==> config.mk <==
export PLATFORM = ihp-sg13g2
export DESIGN_NAME = cic_decimator_mc
export DESIGN_NICKNAME = d
export VERILOG_FILES = /design/src/rtl/cic_decimator_mc.sv
export SDC_FILE = /design/constraint.sdc
export NUM_CORES = 2
export LEC_CHECK = 0
export BUFFER_PORTS_ARGS = -buffer_cell sg13g2_buf_1
export CAP_MARGIN = 20
export CORE_MARGIN = 24
export CORE_UTILIZATION = 64
export DETAILED_ROUTE_END_ITERATION = 10
export GPL_TIMING_DRIVEN = 0
export PLACE_DENSITY = 0.83
export SLEW_MARGIN = 20
export SYNTH_ARGS = -nofsm -noshare
export SYNTH_HDL_FRONTEND = slang
export SYNTH_SLANG_ARGS = --single-unit
==> constraint.sdc <==
create_clock -name in_clock -period 6.54 [get_ports in_clock]
set_input_delay 0.654 -clock in_clock [delete_from_list [all_inputs] [get_ports in_clock]]
set_output_delay 0.654 -clock in_clock [all_outputs]
set_load 0.03 [all_outputs]
==> src/rtl/cic_decimator_mc.sv <==
// Time-interleaved multi-channel CIC decimator. One integrator/comb datapath is
// shared by all channels; per-channel state lives in packed arrays indexed by channel.
module cic_decimator_mc #(
  parameter int NUM_CH    = 4,
  parameter int STAGES    = 3,
  parameter int R_MAX     = 16,
  parameter int M         = 1,
  parameter int IN_WIDTH  = 16,
  parameter int OUT_WIDTH = 24,
  localparam int FULL_W = IN_WIDTH + STAGES * $clog2(R_MAX * M),
  localparam int CHW    = (NUM_CH > 1) ? $clog2(NUM_CH) : 1,
  localparam int RW     = $clog2(R_MAX + 1),
  localparam int SW     = $clog2(FULL_W)
) (
  input  logic                        in_clock,
  input  logic                        in_reset_n,
  input  logic                        cfg_load,
  input  logic [RW-1:0]               cfg_rate,
  input  logic [SW-1:0]               cfg_shift,
  input  logic                        in_valid,
  output logic                        in_ready,
  input  logic signed [IN_WIDTH-1:0]  in_data,
  input  logic [CHW-1:0]              in_chan,
  output logic                        out_valid,
  input  logic                        out_ready,
  output logic signed [OUT_WIDTH-1:0] out_data,
  output logic [CHW-1:0]              out_chan,
  output logic                        seq_err
);

  typedef struct packed {
    logic [CHW-1:0]    chan;
    logic [FULL_W-1:0] val;
  } p1_t;

  localparam logic [RW-1:0]  RMAX_V  = RW'(R_MAX);
  localparam logic [SW-1:0]  SHMAX_V = SW'(FULL_W - 1);
  localparam logic [CHW-1:0] LAST_CH = CHW'(NUM_CH - 1);
  localparam logic signed [FULL_W:0] SAT_MAX =
    $signed(((FULL_W+1)'(1) << (OUT_WIDTH - 1)) - (FULL_W+1)'(1));
  localparam logic signed [FULL_W:0] SAT_MIN = ~SAT_MAX;

  if (M != 1 && M != 2) begin : g_chk_m
    $error("cic_decimator_mc: M must be 1 or 2");
  end
  if (OUT_WIDTH < 2 || OUT_WIDTH > FULL_W) begin : g_chk_ow
    $error("cic_decimator_mc: OUT_WIDTH must be in 2..FULL_W");
  end

  logic [NUM_CH-1:0][STAGES-1:0][FULL_W-1:0]        integ;
  logic [NUM_CH-1:0][STAGES-1:0][M-1:0][FULL_W-1:0] dly;
  logic [STAGES-1:0][FULL_W-1:0]                    int_nx;
  logic [STAGES-1:0][M-1:0][FULL_W-1:0]             dly_nx;
  logic [FULL_W-1:0]    int_acc, comb_v, comb_d;
  logic [RW-1:0]        rate, frame;
  logic [SW-1:0]        shift;
  logic [CHW-1:0]       exp_ch;
  p1_t                  p1;
  logic                 p1_fire, adv, chan_ok, last_ch, dec_smp;
  logic [FULL_W:0]      rnd_add, rnd;
  logic signed [FULL_W:0] shd;
  logic [OUT_WIDTH-1:0] sat;

  assign adv      = !(out_valid && !out_ready);
  assign in_ready = adv;
  assign chan_ok  = (in_chan == exp_ch);
  assign last_ch  = (exp_ch == LAST_CH);
  assign dec_smp  = (frame == rate - RW'(1));

  // Integrator ripple: each stage adds the freshly updated value of the stage before it.
  always_comb begin
    int_acc = FULL_W'(in_data);
    int_nx  = integ[in_chan];
    for (int s = 0; s < STAGES; s++) begin
      int_nx[s] = integ[in_chan][s] + int_acc;
      int_acc   = int_nx[s];
    end
  end

  always_comb begin
    comb_v = p1.val;
    comb_d = '0;
    dly_nx = dly[p1.chan];
    for (int s = 0; s < STAGES; s++) begin
      comb_d = comb_v - dly[p1.chan][s][M-1];
      for (int j = M - 1; j > 0; j--) dly_nx[s][j] = dly[p1.chan][s][j-1];
      dly_nx[s][0] = comb_v;
      comb_v = comb_d;
    end
  end

  // One extra bit keeps the rounding add from overflowing before the shift.
  always_comb begin
    rnd_add = ((FULL_W+1)'(1) << shift) >> 1;
    rnd     = {comb_v[FULL_W-1], comb_v} + rnd_add;
    shd     = $signed(rnd) >>> shift;
    if (shd > SAT_MAX)      sat = SAT_MAX[OUT_WIDTH-1:0];
    else if (shd < SAT_MIN) sat = SAT_MIN[OUT_WIDTH-1:0];
    else                    sat = shd[OUT_WIDTH-1:0];
  end

  always_ff @(posedge in_clock) begin
    if (!in_reset_n || cfg_load) begin
      integ     <= '0;
      dly       <= '0;
      exp_ch    <= '0;
      frame     <= '0;
      p1        <= '0;
      p1_fire   <= 1'b0;
      out_valid <= 1'b0;
      seq_err   <= 1'b0;
      if (!in_reset_n) begin
        rate     <= RMAX_V;
        shift    <= '0;
        out_data <= '0;
        out_chan <= '0;
      end else begin
        rate  <= (cfg_rate == '0) ? RW'(1) : (cfg_rate > RMAX_V) ? RMAX_V : cfg_rate;
        shift <= (cfg_shift > SHMAX_V) ? SHMAX_V : cfg_shift;
      end
    end else if (adv) begin
      p1_fire <= 1'b0;
      if (in_valid) begin
        if (!chan_ok) begin
          seq_err <= 1'b1;
        end else begin
          integ[in_chan] <= int_nx;
          exp_ch         <= last_ch ? '0 : exp_ch + CHW'(1);
          if (last_ch) frame <= dec_smp ? '0 : frame + RW'(1);
          if (dec_smp) begin
            p1_fire <= 1'b1;
            p1      <= '{chan: in_chan, val: int_nx[STAGES-1]};
          end
        end
      end
      out_valid <= p1_fire;
      if (p1_fire) begin
        dly[p1.chan] <= dly_nx;
        out_data     <= sat;
        out_chan     <= p1.chan;
      end
    end
  end

endmodule

# Word level (Yosys, flattened, before mapping)
# Cells that the tools add are included.
word_totals:
  regBits: 748
  out_inout_bits: 29
classes:
  add_sub_neg: 10
  order_cmp: 8
  eq_ne: 5
  n_shift: 2
  muxes: 28
  bitwise: 3
  n_reduce_logical: 17
op_table:
  columns: ["op", "n"]
  rows:
  - ["$bwmux 336", 2]
  - ["$bmux 84 s2", 2]
  - ["$demux 84 s2", 2]
  - ["$mux 84", 4]
  - ["$mux 24", 6]
  - ["$add 28x28->28", 3]
  - ["$sub 28x28->28", 3]
  - ["$add 29x28->29", 1]
  - ["$gt 29x24->1 const B", 1]
  - ["$lt 29x24->1 const B", 1]
  - ["$shl 1x5->29 const A", 1]
  - ["$sshr 29x5->29", 1]
  - ["$mux 5", 4]
  - ["$gt 5x5->1 const B", 2]
  - ["$mux 2", 5]
  - ["$reduce_and 3->1", 3]
  - ["$reduce_and 4->1", 2]
  - ["$lt 2x3->1 const B", 2]
  - ["$add 5x1->5 const B", 1]
  - ["$eq 5x5->1", 1]
  - ["$logic_not 5->1", 1]
  - ["$sub 5x1->5 const B", 1]
  - ["$ge 2x1->1 const B", 2]
  - ["$logic_and 1x1->1", 3]
  - ["13 further kinds", 19]

# Logic depth before layout (Yosys ltp)
depth:
  depth_word: 13
  ltp_mapped: 50

# Worst setup path after synthesis
# Ideal clock, no wire load.
synth_timing:
  path_type: "register to register"
  start: "reg p1[29] (netlist bit)"
  end: "reg out_data[5]"
  t_arrival_ns: 5.371
  required_time_ns: 6.412
  slack_ns: 1.042
  stages_incl_launch_ff: 50
  n_path_buf: 20
  period_less_slack_ns: 5.498
  path_cell_list: "dfrbpq_1 buf_16 mux4_1 buf_8 or2_1 buf_4 a21o_2 buf_8 xnor2_1 buf_8 a21oi_2 a221oi_1 buf_4 o21ai_1 buf_4 o21ai_1 buf_2 nand3_1 [14 not listed] nand2_1 a221oi_1 or3_2 nand2_2 buf_4 nand2b_1 or4_1 buf_8 o21ai_1 buf_4 mux2_2 or4_1 a21o_1 buf_2 a221oi_1 buf_8 a21oi_2 o21ai_1"
synth_between:
  elab_chain_len: 13
  elab_cells_between_ends: 14
  cone_classes: "add/sub (4); order compare (2); shift (1); mux (7)"
synth_rtl:
  columns: ["element", "line_no", "rtl"]
  rows:
  - ["start, declared", "58", "p1_t p1;"]
  - ["start signal, assigned", "132", "p1 <= '{chan: in_chan, val: int_nx[STAGES-1]};"]
  - ["$bmux 84 s2 *", "85", "comb_d = comb_v - dly[p1.chan][s][M-1];"]
  - ["$mux 84 (implied by the code) *", "85", null]
  - ["$sub 28x28->28 (2 in a row)", "85", null]
  - ["$sub 28x28->28 *", "85", null]
  - ["$add 29x28->29 *", "95", "rnd = {comb_v[FULL_W-1], comb_v} + rnd_add;"]
  - ["$sshr 29x5->29 *", "96", "shd = $signed(rnd) >>> shift;"]
  - ["$lt 29x24->1", "98", "else if (shd < SAT_MIN) sat = SAT_MIN[OUT_WIDTH-1:0];"]
  - ["$mux 24", "98", null]
  - ["$mux 24 *", "97", "if (shd > SAT_MAX) sat = SAT_MAX[OUT_WIDTH-1:0];"]
  - ["$mux 24 *", "137", "if (p1_fire) begin"]
  - ["$mux 24 *", "121", "end else if (adv) begin"]
  - ["$mux 24 *", "103", "if (!in_reset_n || cfg_load) begin"]
  - ["end signal, assigned", "139", "out_data <= sat;"]
  - ["end, declared", "26", "output logic signed [OUT_WIDTH-1:0] out_data,"]
# Mark *: on every way between the ends. The rest lies on a longest branch, timed or not. The select of a mux whose other input is x is not followed.
# A chain may end at the register's enable or synchronous reset.

# Worst setup path after layout
layout_timing:
  start: "reg p1[29] (netlist bit)"
  end: "reg out_data[16]"
# Same word-level chain as after synthesis.

==> run metrics <==
run status=finished, violations left; failing checks=max-fanout violations; drt wl/cell=33.2 microns; Finished Layout Cells=7635; Initial Utilization=0.647; RePlAce Congestion=0.517; commonest cells after routing, fill and taps aside=nor2_1 (1005), buf_1 (956), nand2_1 (916), tiehi (748), dfrbpq_1 (747); clock buffer count from CTS=111; Vias=51400; Syn Inst Count=6195; clock sinks=748; Critical Path Slowest Stage Cell=mux4_1; clk root buf=buf_16; Core Rows=99; Leak=2750 nW; Crit path top cell by count=buf_8; Skew-Pair Late Insertion Delay=0.35 ns; Vias per Instance=around 6.7; Die Area=182000 sq um; Die Y=426 microns; highest clock rate=0.156 GHz; fin crit share=0.979; input/output buffers=46; synthesized cell area=roughly 90000 sq um; CTS Buffer Depth=3; H-tree depth=4; synthesized flop and latch total=748; Worst path max stage delay=approximately 0.25 ns; fin crit period=6.40 ns; Synth area leaders=dfrbpq_1 (40%), nor2_1 (8.0%), nand2_1 (7.3%); startpoint types=register; first-pass GRT wire length=366000 microns; DR iter-0 viols=4647; global-route usage over all layers=0.173; DRT Pass-1 Iters=5; Pwr per Cell Area=roughly 100 nW/um^2; HPWL after detailed placement=approximately 200000 microns; filler cell count=6231; Worst Path Arrival=6.63 ns; YS warnings=1; sequential share of the synthesized area=0.400; Yosys top cell area share=0.400; Worst VDD drop=roughly 5.9 mV; clock skew=0.0112 ns; leading cell type in the layout, fill and taps excluded=nor2_1; area leader, netlist=dfrbpq_1; Placed Instances=7334; ANT cells=0; critical path type=register to register; max-fanout violation count=1; core footprint=between 100000 and 150000 sq um; RSZ-0062 raised after global routing=true; Reg area=36600 sq um; Detail Route Antenna Nets=0; critical path peak fanout=7; vias in the first global route=47100; Worst-Margin Slew=0.564 ns; hold crit path type=register to register; TritonCTS clock tree=done; Hold Fails Final Rpt=0; max-slew violation count=0; clock transition at the registers of the reported paths=0.02 ns; Rel. slew slack=0.775; largest net degree at the start of global routing=17; CTS Hold Bufs=0; Top Ports=62; Total Power=10.8 mW; area of the multi-input gates=47200 sq um; initial antenna violation count=1; Layout Nets=7667; GRT overflow=0; Worst setup EP type=register; synth unique cells=46; die span in x=426 microns; P&R area growth vs syn=17.4%; WL Metal3=99100 microns; final setup violating endpoints=0; Top FF cell, synth=dfrbpq_1; Post-route DRC=0; Routed Metal2 length=116000 microns; Syn Area/Cell=~15 sq um; Routed WL=roughly 250000 microns; Max-Cap Viols=0; WL Metal4=about 37000 microns; share of cells above drive strength 1=0.0786; Critical Path RT=6.76 ns; Tapcells=0
[cells in the mapped netlist, drive strengths merged, types with 46 or more instances]
library cell	instances
or2	60
nand2b	99
nor4	46
a21o	74
dfrbpq	748
inv	133
a21oi	710
buf	733
mux4	162
nand2	933
a221oi	93
nand4	48
nor2	1021
xnor2	241
mux2	72
and2	97
xor2	70
o21ai	223
nor3	311
nand3	121
[worst max-delay path, delay by kind of cell, from the launching register on]
family / cells / cell delay, ns
AO/OA/AOI/OAI: 12 / 1.66
XOR/XNOR: 1 / 0.11
multiplexers: 2 / 0.45
AND/OR/NAND/NOR: 14 / 1.90
flip-flops: 1 / 0.21
buffers and inverters: 19 / 1.97
[logic make-up after synthesis]
| kind of cell | count (synthesis) | share of synthesized area |
|---|---|---|
| simple gates | 2891 | 0.258 |
| compound gates | 1144 | 0.124 |
| buf+inv | 866 | 0.0861 |
| flops | 748 | 0.400 |
| xor+xnor | 311 | 0.0493 |
| mux | 234 | 0.0818 |
| other cells | 1 | 0.0000793 |
[cell type report]
class,instances,share of cell area
buffer,719,0.0661
clock inverter,1,0.000101
tie,748,0.0505
sequential,748,0.341
clock buffer,113,0.0477
inverter,133,0.00689
multi-input combinational,4580,0.439
timing repair buffer,593,0.0482
[state kept, by name, summed over array words and instances (netlist names), 5 cells and up]
name / count
dly: 336
out_data: 24
shift: 5
integ: 336
dly_nx: 28
rate: 5
frame: 5
[power breakdown]
| part | switching (mW) | internal, mW |
|---|---|---|
| Clock | 1.41 | 2.51 |
| Combinational | 0.434 | 0.230 |
| Sequential | 0.00571 | 6.22 |
[through the flow]
step	setup TNS [ns]	instance area, sq um	setup WS (ns)	util	hold WS [ns]
after floorplan	0	96900	1.04	-	0.272
after global placement	-6.12	97300	-0.325	0.688	0.275
after detailed placement	-1621.37	99800	-3.55	0.706	0.280
after CTS	-0.00683	106000	-0.00683	0.749	0.297
after global routing	-2.06	107000	-0.135	0.760	0.310
final	0	107000	0.136	0.760	0.296
[metal layers]
metal | track usage | part of all wire | vias up
Metal1 | - | - | 23700
Metal2 | 0.427 | 0.46 | 23900
Metal3 | 0.244 | 0.39 | 3684
Metal4 | 0.0416 | 0.15 | 104
Metal5 | 0.00165 | 0.0047 | -
[timing repair]
| item | CTS | global route |
|---|---|---|
| gates resized for setup | 115 | 95 |
| endpoints found under the hold margin | 0 | 0 |
| gates cloned | 0 | 0 |
| endpoints found under the setup margin | 736 | 205 |
| setup buffers | 63 | 141 |
| pin swaps | 43 | 110 |
[path summary, 6_finish.rpt]
path                                     end  depth (start not counted)  slack (ns)  startpoint
worst min-delay path                 seq_err                          2        0.30     seq_err
worst min register to register       seq_err                          2        0.30     seq_err
worst max register to register  out_data[16]                         48        0.14      p1[29]
worst max-delay path            out_data[16]                         48        0.14      p1[29]
No activity file was read; power rests on OpenSTA's default activity.
